## src/rtl/reg_mem_pkg.sv

```systemverilog
// Shared types and defaults for the two-read/one-write register-file memory
// and its clear sequencer.
package reg_mem_pkg;

  localparam int DEF_DATA_WIDTH     = 8;
  localparam int DEF_ADDR_BITS      = 5;
  localparam int DEF_CLEAR_ON_RESET = 1;

  typedef enum logic {
    ST_IDLE  = 1'b0,
    ST_CLEAR = 1'b1
  } state_e;

  function automatic int depth_of(input int addr_bits);
    return 1 << addr_bits;
  endfunction

endpackage

```

## src/rtl/reg_mem_clear_seq.sv

```systemverilog
// Clear sequencer: walks the sweep counter over every address, reporting
// busy while it runs and a one-cycle clr_done pulse when it finishes.
module reg_mem_clear_seq
  import reg_mem_pkg::*;
#(
  parameter int ADDR_BITS      = DEF_ADDR_BITS,
  parameter int CLEAR_ON_RESET = DEF_CLEAR_ON_RESET
) (
  input  logic                 clk_i,
  input  logic                 rst_i,
  input  logic                 clr_i,
  output state_e               state_o,
  output logic [ADDR_BITS-1:0] cnt_o,
  output logic                 busy_o,
  output logic                 clr_done_o
);

  localparam logic [ADDR_BITS-1:0] LAST_ADDR = ADDR_BITS'(depth_of(ADDR_BITS) - 1);
  localparam state_e RST_STATE = (CLEAR_ON_RESET != 0) ? ST_CLEAR : ST_IDLE;
  localparam logic   RST_BUSY  = (CLEAR_ON_RESET != 0);

  state_e               state_q;
  logic [ADDR_BITS-1:0] cnt_q;
  logic                 busy_q;
  logic                 done_q;

  always_ff @(posedge clk_i or posedge rst_i) begin
    if (rst_i) begin
      state_q <= RST_STATE;
      cnt_q   <= '0;
      busy_q  <= RST_BUSY;
      done_q  <= 1'b0;
    end else begin
      done_q <= 1'b0;
      case (state_q)
        ST_IDLE: begin
          if (clr_i) begin
            state_q <= ST_CLEAR;
            cnt_q   <= '0;
            busy_q  <= 1'b1;
          end
        end
        ST_CLEAR: begin
          // clr is deliberately not looked at here: a running sweep never restarts.
          cnt_q <= cnt_q + 1'b1;
          if (cnt_q == LAST_ADDR) begin
            state_q <= ST_IDLE;
            busy_q  <= 1'b0;
            done_q  <= 1'b1;
          end
        end
        default: state_q <= ST_IDLE;
      endcase
    end
  end

  assign state_o    = state_q;
  assign cnt_o      = cnt_q;
  assign busy_o     = busy_q;
  assign clr_done_o = done_q;

endmodule

```

## src/rtl/reg_mem_2r1w.sv

```systemverilog
// Register-file memory with one write port, two registered read ports with
// write-first bypass, and a hardware clear sweep.
module reg_mem_2r1w
  import reg_mem_pkg::*;
#(
  parameter int DATA_WIDTH     = DEF_DATA_WIDTH,
  parameter int ADDR_BITS      = DEF_ADDR_BITS,
  parameter int CLEAR_ON_RESET = DEF_CLEAR_ON_RESET
) (
  input  logic                  clk,
  input  logic                  rst,
  input  logic                  wen,
  input  logic [ADDR_BITS-1:0]  waddr,
  input  logic [DATA_WIDTH-1:0] data_in,
  input  logic [ADDR_BITS-1:0]  raddr_a,
  input  logic [ADDR_BITS-1:0]  raddr_b,
  input  logic                  clr,
  output logic [DATA_WIDTH-1:0] data_out_a,
  output logic [DATA_WIDTH-1:0] data_out_b,
  output logic                  busy,
  output logic                  clr_done
);

  localparam int DEPTH = depth_of(ADDR_BITS);

  state_e                state;
  logic [ADDR_BITS-1:0]  sweep_addr;
  logic                  sweeping;

  logic [DATA_WIDTH-1:0] mem_q [DEPTH];
  logic                  mem_we_d;
  logic [ADDR_BITS-1:0]  mem_waddr_d;
  logic [DATA_WIDTH-1:0] mem_wdata_d;
  logic [DATA_WIDTH-1:0] rd_a_d, rd_a_q;
  logic [DATA_WIDTH-1:0] rd_b_d, rd_b_q;

  reg_mem_clear_seq #(
    .ADDR_BITS      (ADDR_BITS),
    .CLEAR_ON_RESET (CLEAR_ON_RESET)
  ) u_clear_seq (
    .clk_i      (clk),
    .rst_i      (rst),
    .clr_i      (clr),
    .state_o    (state),
    .cnt_o      (sweep_addr),
    .busy_o     (busy),
    .clr_done_o (clr_done)
  );

  assign sweeping = (state == ST_CLEAR);

  // The sweep owns the write port while it runs; user writes are dropped.
  always_comb begin
    mem_we_d    = wen;
    mem_waddr_d = waddr;
    mem_wdata_d = data_in;
    if (sweeping) begin
      mem_we_d    = 1'b1;
      mem_waddr_d = sweep_addr;
      mem_wdata_d = '0;
    end
  end

  always_ff @(posedge clk) begin
    if (mem_we_d) begin
      mem_q[mem_waddr_d] <= mem_wdata_d;
    end
  end

  // Write-first: a same-cycle write to the read address wins over the stored word.
  always_comb begin
    rd_a_d = '0;
    rd_b_d = '0;
    if (!sweeping) begin
      rd_a_d = (wen && (waddr == raddr_a)) ? data_in : mem_q[raddr_a];
      rd_b_d = (wen && (waddr == raddr_b)) ? data_in : mem_q[raddr_b];
    end
  end

  always_ff @(posedge clk or posedge rst) begin
    if (rst) begin
      rd_a_q <= '0;
      rd_b_q <= '0;
    end else begin
      rd_a_q <= rd_a_d;
      rd_b_q <= rd_b_d;
    end
  end

  assign data_out_a = rd_a_q;
  assign data_out_b = rd_b_q;

endmodule

```

## config.mk

```make
export PLATFORM = ihp-sg13g2
export DESIGN_NAME = reg_mem_2r1w
export DESIGN_NICKNAME = d
export VERILOG_FILES = /design/src/rtl/reg_mem_pkg.sv /design/src/rtl/reg_mem_clear_seq.sv /design/src/rtl/reg_mem_2r1w.sv
export SDC_FILE = /design/constraint.sdc
export NUM_CORES = 1
export LEC_CHECK = 0
export BUFFER_PORTS_ARGS = -buffer_cell sg13g2_buf_4
export CAP_MARGIN = 0
export CORE_ASPECT_RATIO = 0.9
export CORE_UTILIZATION = 55
export CTS_CLUSTER_SIZE = 4
export DETAILED_ROUTE_END_ITERATION = 8
export HOLD_SLACK_MARGIN = 0.02
export PLACE_DENSITY = 0.74
export SYNTH_ARGS = -nofsm -noshare
export SYNTH_HDL_FRONTEND = slang
export SYNTH_SLANG_ARGS = --single-unit
```

## constraint.sdc

```tcl
create_clock -name clk -period 1.6 [get_ports clk]
set_input_delay 0.32 -clock clk [delete_from_list [all_inputs] [get_ports clk]]
set_output_delay 0.32 -clock clk [all_outputs]
set_load 0.02 [all_outputs]
```

======== Word level (Yosys, flattened, before mapping) ========
Memories as Yosys holds them, arrays and structs flattened.
Index checks and enable logic that the tools add are counted.
Widths: inputs -> output; s select.
word-level totals
  bits in latches ......................... 0
  bits in read-only memories .............. 0
  memories kept ........................... 1
  bits in writable memories ............... 256
  register bits ........................... 24
  output and inout bits ................... 18
  input port bits ......................... 27
  word-level logic and storage cells ...... 36
cells by class
  mux-type cells .......................... 19
  reduce and logical (&&, ||, !) cells .... 3
  add/subtract/negate cells ............... 1
  eq/ne operators ......................... 5
  bitwise logic cells ..................... 1
  shift-type cells ........................ 0
  order comparisons ....................... 0
  div/mod/pow operators ................... 0
  multiply operators ...................... 0
memories
  name   depth  bits a word  read ports  clocked after memory_dff  write ports  RTL line            source
  mem_q  32     8            2           0                         1            reg_mem_2r1w.sv:30  logic [DATA_WIDTH-1:0] mem_q [DEPTH];
operators with widths
  operator             number
  $mux 8               5
  $eq 5x5->1           2
  $mux 5               2
  $pmux 5 s2           1
  $mux 1               9
  $add 5x1->5 const B  1
  $eq 5x5->1 const B   1
  $ne 2x2->1 const B   2
  $pmux 1 s2           2
  $logic_and 1x1->1    2
  $reduce_and 2->1     1
  $not 1->1            1

======== Depth between registers and ports, before layout ========
Gate-level depths: netlist of the first run.
  depth in word-level cells ............... 4
  gate-level depth with buffers ........... 8
  gate-level depth less buffers ........... 5

======== Cells and area by module ========
Synthesis of the first run repeated with hierarchy kept, for this count alone.
unflattened totals
  cell total of the unflattened synthesis .. 1,231
  area, all modules ....................... 28,755.8 um2
by module, submodules not included
  module             times used  cells each  sequential area each (um2)  area each (um2)
  reg_mem_2r1w       1           1,196       13,325.0                    28,091.8
  reg_mem_clear_seq  1           35          391.9                       664.1

======== Least setup slack after synthesis of the first run ========
OpenSTA, ideal clock, no wires.
  path type ............................... in2reg
  start point ............................. in raddr_b[2]
  end point ............................... reg rd_b_q[4] (netlist: data_out_b[4])
  data required time ...................... 1.475 ns
  data arrival time ....................... 1.144 ns
  path buffers ............................ 3
  library setup time ...................... 0.125 ns
  slack ................................... 0.332 ns
  stages .................................. 7
  cells stage by stage .................... buf_8 -> buf_8 -> buf_8 -> mux4_1 -> mux2_1 -> a221oi_1 -> a21oi_1
between the ends
  cells in the longest elaborated chain, start to end .. 4
  elaborated cells on any way between the ends .. 5
  those cells by class .................... eq/ne (1); mux (2); reduce/logical (1); memory (1)
RTL lines
  element                                                               RTL line            source
  from (decl)                                                           reg_mem_2r1w.sv:16  input logic [ADDR_BITS-1:0] raddr_b,
  parallel branches: the longest is 2 deep, another holds $mem_v2 32x8  --
  $mux 8 *                                                              reg_mem_2r1w.sv:76  rd_b_d = (wen && (waddr == raddr_b)) ? data_in : mem_q[raddr_b];
  $mux 8 *                                                              reg_mem_2r1w.sv:74  if (!sweeping) begin
  named net rd_b_d[4]                                                   reg_mem_2r1w.sv:35  logic [DATA_WIDTH-1:0] rd_b_d, rd_b_q;
  to (signal assigned)                                                  reg_mem_2r1w.sv:86  rd_b_q <= rd_b_d;
  to (decl)                                                             reg_mem_2r1w.sv:35
Mark *: on every way through the listed nets, which the timed path passes.
A chain may end at the register's enable or synchronous reset.

======== Final worst setup path of the first run ========
  start point ............................. reg u_clear_seq.state_q (netlist: u_clear_seq.state_o)
  end point ............................... mem mem_q[4][3] (netlist bit)
between the ends
  cells in the longest elaborated chain, start to end .. 3
  elaborated cells on any way between the ends .. 5
  those cells by class .................... mux (5)
RTL lines
  element                       RTL line                 source
  from (decl)                   reg_mem_clear_seq.sv:22  state_e state_q;
  from (signal assigned)        reg_mem_clear_seq.sv:29  state_q <= RST_STATE;
  from (signal assigned)        reg_mem_clear_seq.sv:38  state_q <= ST_CLEAR;
  from (signal assigned)        reg_mem_clear_seq.sv:47  state_q <= ST_IDLE;
  $mux 1                        reg_mem_2r1w.sv:57       if (sweeping) begin
  $mux 1                        reg_mem_2r1w.sv:65       if (mem_we_d) begin
  $mux 1 (not written as such)  reg_mem_2r1w.sv:66       mem_q[mem_waddr_d] <= mem_wdata_d;
  to (decl)                     reg_mem_2r1w.sv:30
Parallel ways exist; a longest one is shown, timed or not.

==> impl_results.md, run 1 <==
- Outcome: finished with violations
- Violated checks: max-fanout violations
- Fin. Hold Viols: 0
- Seq/Total Area, Yosys: 0.4742
- Clk slew on worst S/H paths: 20 ps
- CP endpoint kind: flop
- Die X: 276.7 um
- WP buf/inv: 2
- CTS tree: done
- # setup viols final: 0
- Wire per inst: 40.23 um
- Vias per Instance: 6.724
- Number of H-tree levels: 4
- Critical path data required time: 1870 ps
- Power Dens Cells: 753.4 nW/um^2
- Mapped Cells: 1140
- Unrepaired setup endpoints after global routing: false
- VDD IR max: 0.01738 V
- Clock Skews: 9.663 ps
- Synthesis Warnings: 1
- Top cells by area, synth: dfrbpq_1 (47%), mux4_1 (17%), mux2_1 (15%)
- Yosys reg bits: 280
- Top delay family on crit path: simple AND/OR/NAND/NOR gates
- Final WL: 63960 um
- Global route overflow: 0
- Most numerous cell in the Yosys netlist: dfrbpq_1
- Min Hold Slack: 144.5 ps
- Final Core Density: 0.6907
- CP max stage cell: dfrbpq_2
- Crit share post-route: 0.9250
- Max-cap viol count: 0
- Clock power frac: 0.435
- DRC errors left: 0
- Worst slew margin: 0.8301
- Synth top area share: 0.4742
- Clock sinks: 280
- Critical Path Fanout Max: 7
- Router iterations before antenna repair: 5
- P_leak: 1336 nW
- IO Port Bufs: 44
- Switching share of total power: 0.1968
- Main synth FF type: dfrbpq_1
- Final Non-Filler Cells: 1590
- Chip Height: 252.6 um
- Sequential power share: 0.420
- N_diodes: 0
- Worst Setup SP: u_clear_seq.state_o
- Hpwl dp: 47210 um
- Int Pwr: 0.02174 W
- Vias in the first global route: 11310
- Area delta synth->final: 24.21%
- Well tap count: 0
- Worst hold path class: input pin to flop
- Setup WS post-layout: 119.9 ps
- Max incr delay on CP: 230 ps
- Synth unique cells: 41
- Num CTS Buffers: 87
- Worst-path cell chain: buf_2 > nand3b_1 > o21ai_1 > nand2b_2 > nor2_2 > buf_8 > mux2_2
- Tmin final: 1480 ps
- Slew Limit Fails: 0
- Max-fanout violation count: 1
- Setup CP Type: flop to flop
- I/O Pins: 45
- Later-pin clock latency in the skew report: 400 ps
- Area leader, netlist: dfrbpq_1
- DRT iter0 DRCs: 741
- Logic pwr share: 0.144
- WP data arrival: 1750 ps
- FP Rows: 57
- Total vias in the final route: 10691
- # placed instances: 1486
- Total Routing Usage GR: 0.1196
- CTS max path bufs: 3
- Share of cells above drive strength 1: 0.2031
- Initial Utilization: 0.5561
- Worst r2r src: u_clear_seq.state_o
- Worst-margin pin slew: 426.0 ps
- Fin nets: 1609
- Root Driver: buf_8
- Core Region: 52020 um^2
- Final ANT Viol Nets: 0
- Worst slack, placed: -16.90 ps
- Sum Neg Setup Slack: 0 ps
- Crit start category: flop
- Initial antenna violation count: 0
- Die Area: 69900 um^2
- Peak Freq: 0.6757 GHz
- Total net switching power: 0.005328 W
- Gpl congestion: 0.5590
- Largest net degree at the start of global routing: 17
- Wire length of the first global-routing pass: 93430 um
- Synth top cells by count: dfrbpq_1 (280), mux2_1 (245), mux4_1 (126), mux2_2 (47), nand2_1 (44)
- Post-Syn Area per Cell: 25.38 um^2
- Cell Area, Synth: 28930 um^2
- Hold Crit Start: data_in[7]
-- worst register-to-register path: cells and delay by family, from the launching register on --
| kind | cells | stage delay (ps) |
|---|---|---|
| AO/OA/AOI/OAI | 1 | 130 |
| AND/OR/NAND/NOR | 3 | 520 |
| multiplexers | 1 | 180 |
| flip-flops | 1 | 230 |
| buffers and inverters | 2 | 290 |
-- stage by stage --
stage	area [um^2]	power, W
after floorplan	30780	0.01435
after global placement	31470	0.01511
after detailed placement	31470	0.01517
after CTS	35860	0.02695
after global routing	35930	0.02768
final	35930	0.02707
-- cell type report --
type / count / area, um^2
multi-input cells: 710 / 13040
flip-flops and latches: 280 / 13720
repair buffers: 239 / 2885
clock buffers: 97 / 4378
tie cells: 256 / 1858
fillers: 2096 / 16090
inverters: 8 / 50.80
-- layer usage --
layer,vias up,wire [um],global-route usage
Metal5,-,49,0
Metal4,8,2375,0.005313
Metal3,313,29140,0.1961
Metal2,5142,32400,0.2855
Metal1,5228,-,-
-- power groups by stage --
stage	clock network, W	logic, W	registers (W)
final	0.0118	0.00390	0.0114
after global routing	0.0121	0.00410	0.0115
after CTS	0.0118	0.00380	0.0114
after detailed placement	0	0.00375	0.0114
after global placement	0	0.00372	0.0114
after floorplan	0	0.00316	0.0112
-- repair_timing --
item | CTS | global route
pin swaps | 0 | 1
endpoints found under the setup margin | 10 | 140
setup buffers | 1 | 6
resized for setup | 1 | 7
hold buffers | 0 | 0
-- logic make-up after synthesis --
family / count (synthesis) / synth area share
AOI/OAI and AO/OA: 89 / 0.03147
DFF: 280 / 0.4742
muxes: 418 / 0.3520
xor gates and xnor gates: 10 / 0.005018
and+or+nand+nor: 193 / 0.06165
other: 1 / 0.0002509
buffers and inverters: 149 / 0.07539
-- sequential cells by signal, summed over array words and instances, names as in the netlist --
register                count
mem_q                     256
u_clear_seq.busy_o          1
u_clear_seq.state_o         1
u_clear_seq.clr_done_o      1
data_out_b                  8
u_clear_seq.cnt_o           5
data_out_a                  8
-- cell usage in the layout (no fill, tap or decap), types with 17 or more instances in the layout --
cell,Yosys,final
mux2_1,245,245
nor2_1,24,24
nor2b_1,18,17
buf_16,3,98
tiehi,1,256
nand2_1,44,42
mux4_1,126,126
buf_2,26,42
nand2b_1,18,18
mux2_2,47,47
a21oi_1,26,26
and2_1,20,20
dfrbpq_1,280,279
o21ai_1,37,37
buf_8,41,31
buf_4,38,70
buf_1,33,95
-- final timing paths --
check,cells past startpoint,endpoint,slack (ps)
min in group asynchronous,2,data_out_a[1],370
max in group asynchronous,3,data_out_b[4],930
worst max register to register,7,mem_q[4][3],120
worst max-delay path,7,mem_q[4][3],120
worst min-delay path,3,data_out_b[7],140
worst min register to register,1,mem_q[15][1],330
Power figures use the tool's default switching activity.
==> run 2: changes to the inputs <==
Settings changed: CORE_UTILIZATION 55 to 25, PLACE_DENSITY 0.74 to unset.
==> run 2 against run 1 <==
Net effect:
- the run still ends with max-fanout violations unresolved
- worst setup slack worse by 91 ps
- non-clock buffer count is 2 lower
- die area is 100% higher
- count of clock-buffer cells in the layout stayed put
- via count is 1.4% lower
- register-to-register slack hardly changed
- clock skew hardly changed
- sequential share of layout area is 0.33 points lower
==> impl_results.md, run 2 (synthesis results as in run 1) <==
- Outcome: finished with violations
- Violated checks: max-fanout violations
- Hpwl dp: 50750 um (+7.5%)
- Later-pin clock latency in the skew report: 320 ps (-80 ps)
- N_diodes: 0 (unchanged)
- Worst hold path endpoint: data_out_b[7]
- Root Driver: buf_16
- Reg-to-reg slack, setup: 130 ps (about the same)
- Fin. Hold Viols: 0 (unchanged)
- DP Area: 31830 um^2 (+1.1%)
- Flip-flop count of the largest register after layout: 256 (unchanged)
- CTS resizes: 0 (-1)
- Gpl congestion: 0.5080 (-9.1%)
- Vias per Instance: 6.638 (-1.3%)
- Max-cap viol count: 0 (unchanged)
- Worst-margin pin slew: 437.8 ps (+11.77 ps)
- Register Area: 13720 um^2 (about the same)
- I/O Pins: 45 (unchanged)
- Crit share post-route: 0.9822 (+0.05714)
- P_leak: 5241 nW (+290%)
- CP endpoint kind: flop
- Router iterations before antenna repair: 5 (unchanged)
- FP Rows: 85 (+49%)
- WP data arrival: 1730 ps (-20 ps)
- Hold Crit Start: data_in[7]
- Well tap count: 0 (unchanged)
- Tmin final: 1571 ps (+91.42 ps)
- Chip Height: 357.7 um (+42%)
- Wire per inst: 42.50 um (+5.7%)
- Max-fanout violation count: 1 (unchanged)
- Wire length of the first global-routing pass: 96670 um (+3.5%)
- Num CTS Buffers: 87 (unchanged)
- Worst reg-to-reg path cell count: 7 (unchanged)
- Final ANT Viol Nets: 0 (unchanged)
- Clock Skews: 9.914 ps (+0.2513 ps)
- Number of H-tree levels: 4 (unchanged)
- Fillers: 7128 (+240%)
- Hold-fix buffers, CTS: 0 (unchanged)
- Initial Utilization: 0.2514 (-0.3047)
- Setup WS post-layout: 28.53 ps (-91.42 ps)
- Most frequent cells in the layout: dfrbpq_1 (280), tiehi (256), mux2_1 (245)
- Global route overflow: 0 (unchanged)
- Largest net degree at the start of global routing: 17 (unchanged)
- Worst hold stages: 3 (unchanged)
- Vias in the first global route: 11310 (unchanged)
- Unrepaired setup endpoints after global routing: false
- Clock sinks: 280 (unchanged)
- CTS max path bufs: 3 (unchanged)
- Critical Path Fanout Max: 8 (+1)
- Slew Limit Fails: 0 (unchanged)
- Total Routing Usage GR: 0.06230 (-0.05726)
- Min Hold Slack: 233.6 ps (+89.16 ps)
- CTS tree: done
- Share of cells above drive strength 1: 0.2059 (+0.002775)
- Worst slew margin: 0.8254 (-0.004694)
- Cell area after layout: 36240 um^2 (+0.85%)
- Most common cell after layout, fill and taps aside: dfrbpq_1
- Setup bufs post-CTS: 0 (-1)
- # setup viols final: 0 (unchanged)
- Worst slack, placed: -220.6 ps (-203.7 ps)
- Die Area: 140800 um^2 (+100%)
- Core Region: 115100 um^2 (+120%)
- Multi-input logic area: 13030 um^2 (about the same)
- Initial antenna violation count: 0 (unchanged)
- Total vias in the final route: 10541 (-1.4%)
- IO Port Bufs: 44 (unchanged)
- Power Dens Cells: 750.9 nW/um^2 (-0.33%)
- Final WL: 67490 um (+5.5%)
- Worst r2r dst: mem_q[23][4]
- Die X: 393.6 um (+42%)
- Fin nets: 1607 (-0.12%)
- Largest register by flop count: mem_q
- Clk slew on worst S/H paths: 20 ps (about the same)
- DRC errors left: 0 (unchanged)
- Critical path data required time: 1750 ps (-120 ps)
- Area delta synth->final: 25.26%
- Worst hold path class: input pin to flop
- Setup CP Type: input pin to flop
- DRT iter0 DRCs: 565 (-24%)
- VDD IR max: 0.01337 V (-23%)
- Worst r2r src: u_clear_seq.state_o
- Peak Freq: 0.6363 GHz (-5.8%)
- Crit start category: input pin
[run 2: cell types whose count changed in the layout (fill, tap and decap cells not counted), moves of 3 or more]
cell / change
buf_2: -3
buf_16: +6
buf_8: +9
buf_1: -9
buf_4: -5
[run 2: worst max path at each step]
| stage | startpoint | slack [ps] | cells past startpoint | to |
|---|---|---|---|---|
| 2_1_floorplan | raddr_b[2] | 330 | 7 | data_out_b[4] |
| 3_5_place_dp | raddr_b[2] | -220 | 8 | data_out_b[3] |
| 4_1_cts | u_clear_seq.state_o | 80 | 7 | mem_q[16][2] |
| 6_report | raddr_b[2] | 30 | 8 | data_out_b[3] |
| 3_3_place_gp | raddr_b[2] | -220 | 8 | data_out_b[3] |
| 5_1_grt | u_clear_seq.state_o | 10 | 8 | mem_q[17][3] |
[run 2: routing by layer]
layer	wire, um	vias to the layer above	track usage
Metal1	-	5220	-
Metal2	33790	5034	0.1455
Metal3	31590	285	0.1053
Metal4	2081	2	0.001884
Metal5	29	-	0
[run 2: critical path, stage by stage]
cell      delay, ps
buf_4           150
buf_16          120
buf_16           80
buf_4           120
mux4_1          240
mux2_1          180
a221oi_1        290
a221oi_1        220
[run 2: area by class of cell]
type                            count  share of cell area
Inverter                            8            0.001402
Tie cell                          256             0.05127
Clock buffer                       97              0.1214
Timing Repair Buffer              237             0.08782
Multi-Input combinational cell    710              0.3596
Sequential cell                   280              0.3785
[run 2: report_power, final]
group	switching (W)	total, W	internal [W]
Clock	0.00311	0.0119	0.00876
Combinational	0.00175	0.00398	0.00223
Sequential	0.000512	0.0114	0.0108
[run 2: stage by stage]
stage / power [W] / util / setup TNS, ps / instances
6_report: 0.02721 / 0.3150 / 0 / 1588
3_3_place_gp: 0.01528 / 0.2767 / -219.9 / 1491
2_1_floorplan: 0.01435 / - / 0 / 1395
5_1_grt: 0.02788 / 0.3150 / 0 / 1588
4_1_cts: 0.02720 / 0.3149 / 0 / 1588
3_5_place_dp: 0.01534 / 0.2767 / -274.9 / 1491
==> run 3: changes to the inputs <==
Settings changed: RECOVER_POWER set to 25.
==> run 3 against run 2 <==
Net effect:
- the run ends with max-fanout violations, negative setup slack unresolved
- via count is 0.35% lower
- combinational power is 1% lower
- hold slack hardly changed
- count of clock-buffer cells in the layout stayed put
- global-route usage stayed put
- final area is 0.72% lower
- non-clock buffer count stayed put
- largest cell class unchanged
- worst setup slack worse by 91 ps
- final cell count stayed put
- routed wire length is 0.15% lower
==> impl_results.md, run 3 (synthesis results as in run 1) <==
- Setup bufs post-CTS: 0 (unchanged)
- CTS max path bufs: 3 (unchanged)
- Worst slew margin: 0.8205 (-0.004883)
- Tmin final: 1662 ps (+90.79 ps)
- DRC errors left: 0 (unchanged)
- Max-cap viol count: 0 (unchanged)
- Global route overflow: 0 (unchanged)
- Vias per Instance: 6.615 (-0.35%)
- Number of H-tree levels: 4 (unchanged)
- Sequential power share: 0.418 (about the same)
- CTS tree: done
- Metal2 wire length: 33760 um (-0.11%)
- Root Driver: buf_16
- Cell area after layout: 35980 um^2 (-0.72%)
- IO Port Bufs: 44 (unchanged)
- Clock power frac: 0.437 (about the same)
- Slew Limit Fails: 0 (unchanged)
- Unrepaired setup endpoints after global routing: false
- Total vias in the final route: 10504 (-0.35%)
- Final ANT Viol Nets: 0 (unchanged)
- Fillers: 7157 (+0.41%)
- Share of cells above drive strength 1: 0.1870 (-0.01889)
- Most frequent cells in the layout: dfrbpq_1 (280), tiehi (256), mux2_1 (245)
- Final Non-Filler Cells: 1588 (unchanged)
- Die X: 393.6 um (unchanged)
- Clk slew on worst S/H paths: 20 ps (about the same)
- Total Routing Usage GR: 0.06230 (unchanged)
- Worst hold path class: input pin to flop
- Initial Utilization: 0.2514 (unchanged)
- Clock sinks: 280 (unchanged)
- Largest register by flop count: mem_q
- Logic pwr share: 0.145 (about the same)
- Vias in the first global route: 11310 (unchanged)
- FP Rows: 85 (unchanged)
- Power Dens Cells: 754.7 nW/um^2 (+0.51%)
- Num CTS Buffers: 87 (unchanged)
- Crit start category: input pin
- # setup viols final: 2 (+2)
- Clock Skews: 9.577 ps (-0.3373 ps)
- Well tap count: 0 (unchanged)
- Initial antenna violation count: 0 (unchanged)
- WL Metal4: 2036 um (-2.2%)
- Crit share post-route: 1.039 (+0.05674)
- VDD IR max: 0.01440 V (+7.7%)
- Core Region: 115100 um^2 (unchanged)
- Most common cell after layout, fill and taps aside: dfrbpq_1
- Largest net degree at the start of global routing: 17 (unchanged)
- Setup CP Type: input pin to flop
- Max-fanout violation count: 1 (unchanged)
- # placed instances: 1491 (unchanged)
- Router iterations before antenna repair: 5 (unchanged)
- Worst-margin pin slew: 450.0 ps (+12.24 ps)
- Critical Path Fanout Max: 8 (unchanged)
- Flip-flop count of the largest register after layout: 256 (unchanged)
- Setup WS post-layout: -62.26 ps (-90.79 ps)
- Fin nets: 1607 (unchanged)
- Fin. Hold Viols: 0 (unchanged)
- Critical path data required time: 1750 ps (about the same)
- Die Area: 140800 um^2 (unchanged)
- Hpwl dp: 50750 um (unchanged)
- Worst reg-to-reg path cell count: 8 (+1)
- Wire per inst: 42.44 um (-0.15%)
- Outcome: finished with violations
- Chip Height: 357.7 um (unchanged)
- DP Area: 31830 um^2 (unchanged)
- WP data arrival: 1810 ps (+80 ps)
- CP endpoint kind: flop
- N_diodes: 0 (unchanged)
- Uppermost layer routed: Metal5
- PnR Total Power: 0.02715 W (-0.21%)
- Later-pin clock latency in the skew report: 320 ps (about the same)
- Worst hold stages: 3 (unchanged)
- Final WL: 67390 um (-0.15%)
- Int Pwr: 0.02180 W (-0.15%)
- Violated checks: max-fanout violations, negative setup slack
- Min Hold Slack: 233.3 ps (-0.3450 ps)
- P_leak: 5247 nW (+0.12%)
- Metal3 WL: 31590 um (about the same)
- Gpl congestion: 0.5080 (unchanged)
- Total net switching power: 0.005349 W (-0.45%)
- Sum Neg Setup Slack: -84.68 ps (-84.68 ps)
- I/O Pins: 45 (unchanged)
- Peak Freq: 0.6016 GHz (-5.5%)
- Wire length of the first global-routing pass: 96670 um (unchanged)
- Switching share of total power: 0.1970 (-0.0004840)
- Area delta synth->final: 24.37%
- DRT iter0 DRCs: 562 (-0.53%)
-- run 3: changes by cell type in the layout (fill, tap and decap cells not counted), sizes merged --
cell / previous run / this run
buf: 334 / 333
dlygate4sd2: 0 / 1
-- run 3: final timing paths --
kind | from | endpoint | slack (ps)
min reg2reg | mem_q[26][2] | mem_q[26][2] | 330
min | data_in[7] | data_out_b[7] | 230
max in group asynchronous | rst | data_out_a[6] | 690
max reg2reg | u_clear_seq.state_o | mem_q[17][4] | 130
max | raddr_b[2] | data_out_b[3] | -60
min in group asynchronous | rst | data_out_a[5] | 600
-- run 3: area by class of cell --
cell class,count,area (um^2),share of cell area
sequential,280,13720,0.3813
multi-input combinational,710,13000,0.3614
clock buffer,97,4400,0.1223
timing repair buffer,237,2948,0.08195
tie,256,1858,0.05164
inverter,8,50.80,0.001412
-- run 3: routing by layer --
layer / global-route usage / vias to the layer above
Metal1: - / 5219
Metal2: 0.1455 / 5023
Metal3: 0.1053 / 256
Metal4: 0.001884 / 6
Metal5: 0 / -
-- run 3: stage by stage --
stage                     setup WS (ps)    util
final                            -62.26  0.3127
after global routing              10.06  0.3127
after CTS                         83.43  0.3149
after detailed placement         -220.6  0.2767
after global placement           -219.9  0.2767
after floorplan                   331.6       -
-- run 3: critical path: stages --
cell,delay (ps)
buf_2,200
buf_16,150
buf_16,90
buf_4,120
mux4_1,240
mux2_1,170
a221oi_1,300
a221oi_1,220
-- run 3: power groups by stage --
stage | registers, W | logic (W) | clock network, W
final | 0.0114 | 0.00394 | 0.0119
after global routing | 0.0114 | 0.00417 | 0.0122
after CTS | 0.0114 | 0.00396 | 0.0119
after detailed placement | 0.0114 | 0.00393 | 0
after global placement | 0.0114 | 0.00389 | 0
after floorplan | 0.0112 | 0.00316 | 0
-- run 3: timing repair --
item | CTS | global route
setup endpoints to repair | 0 | 36
gates resized for setup | 0 | 3
hold buffers | 0 | 0
hold endpoints to repair | 0 | 0
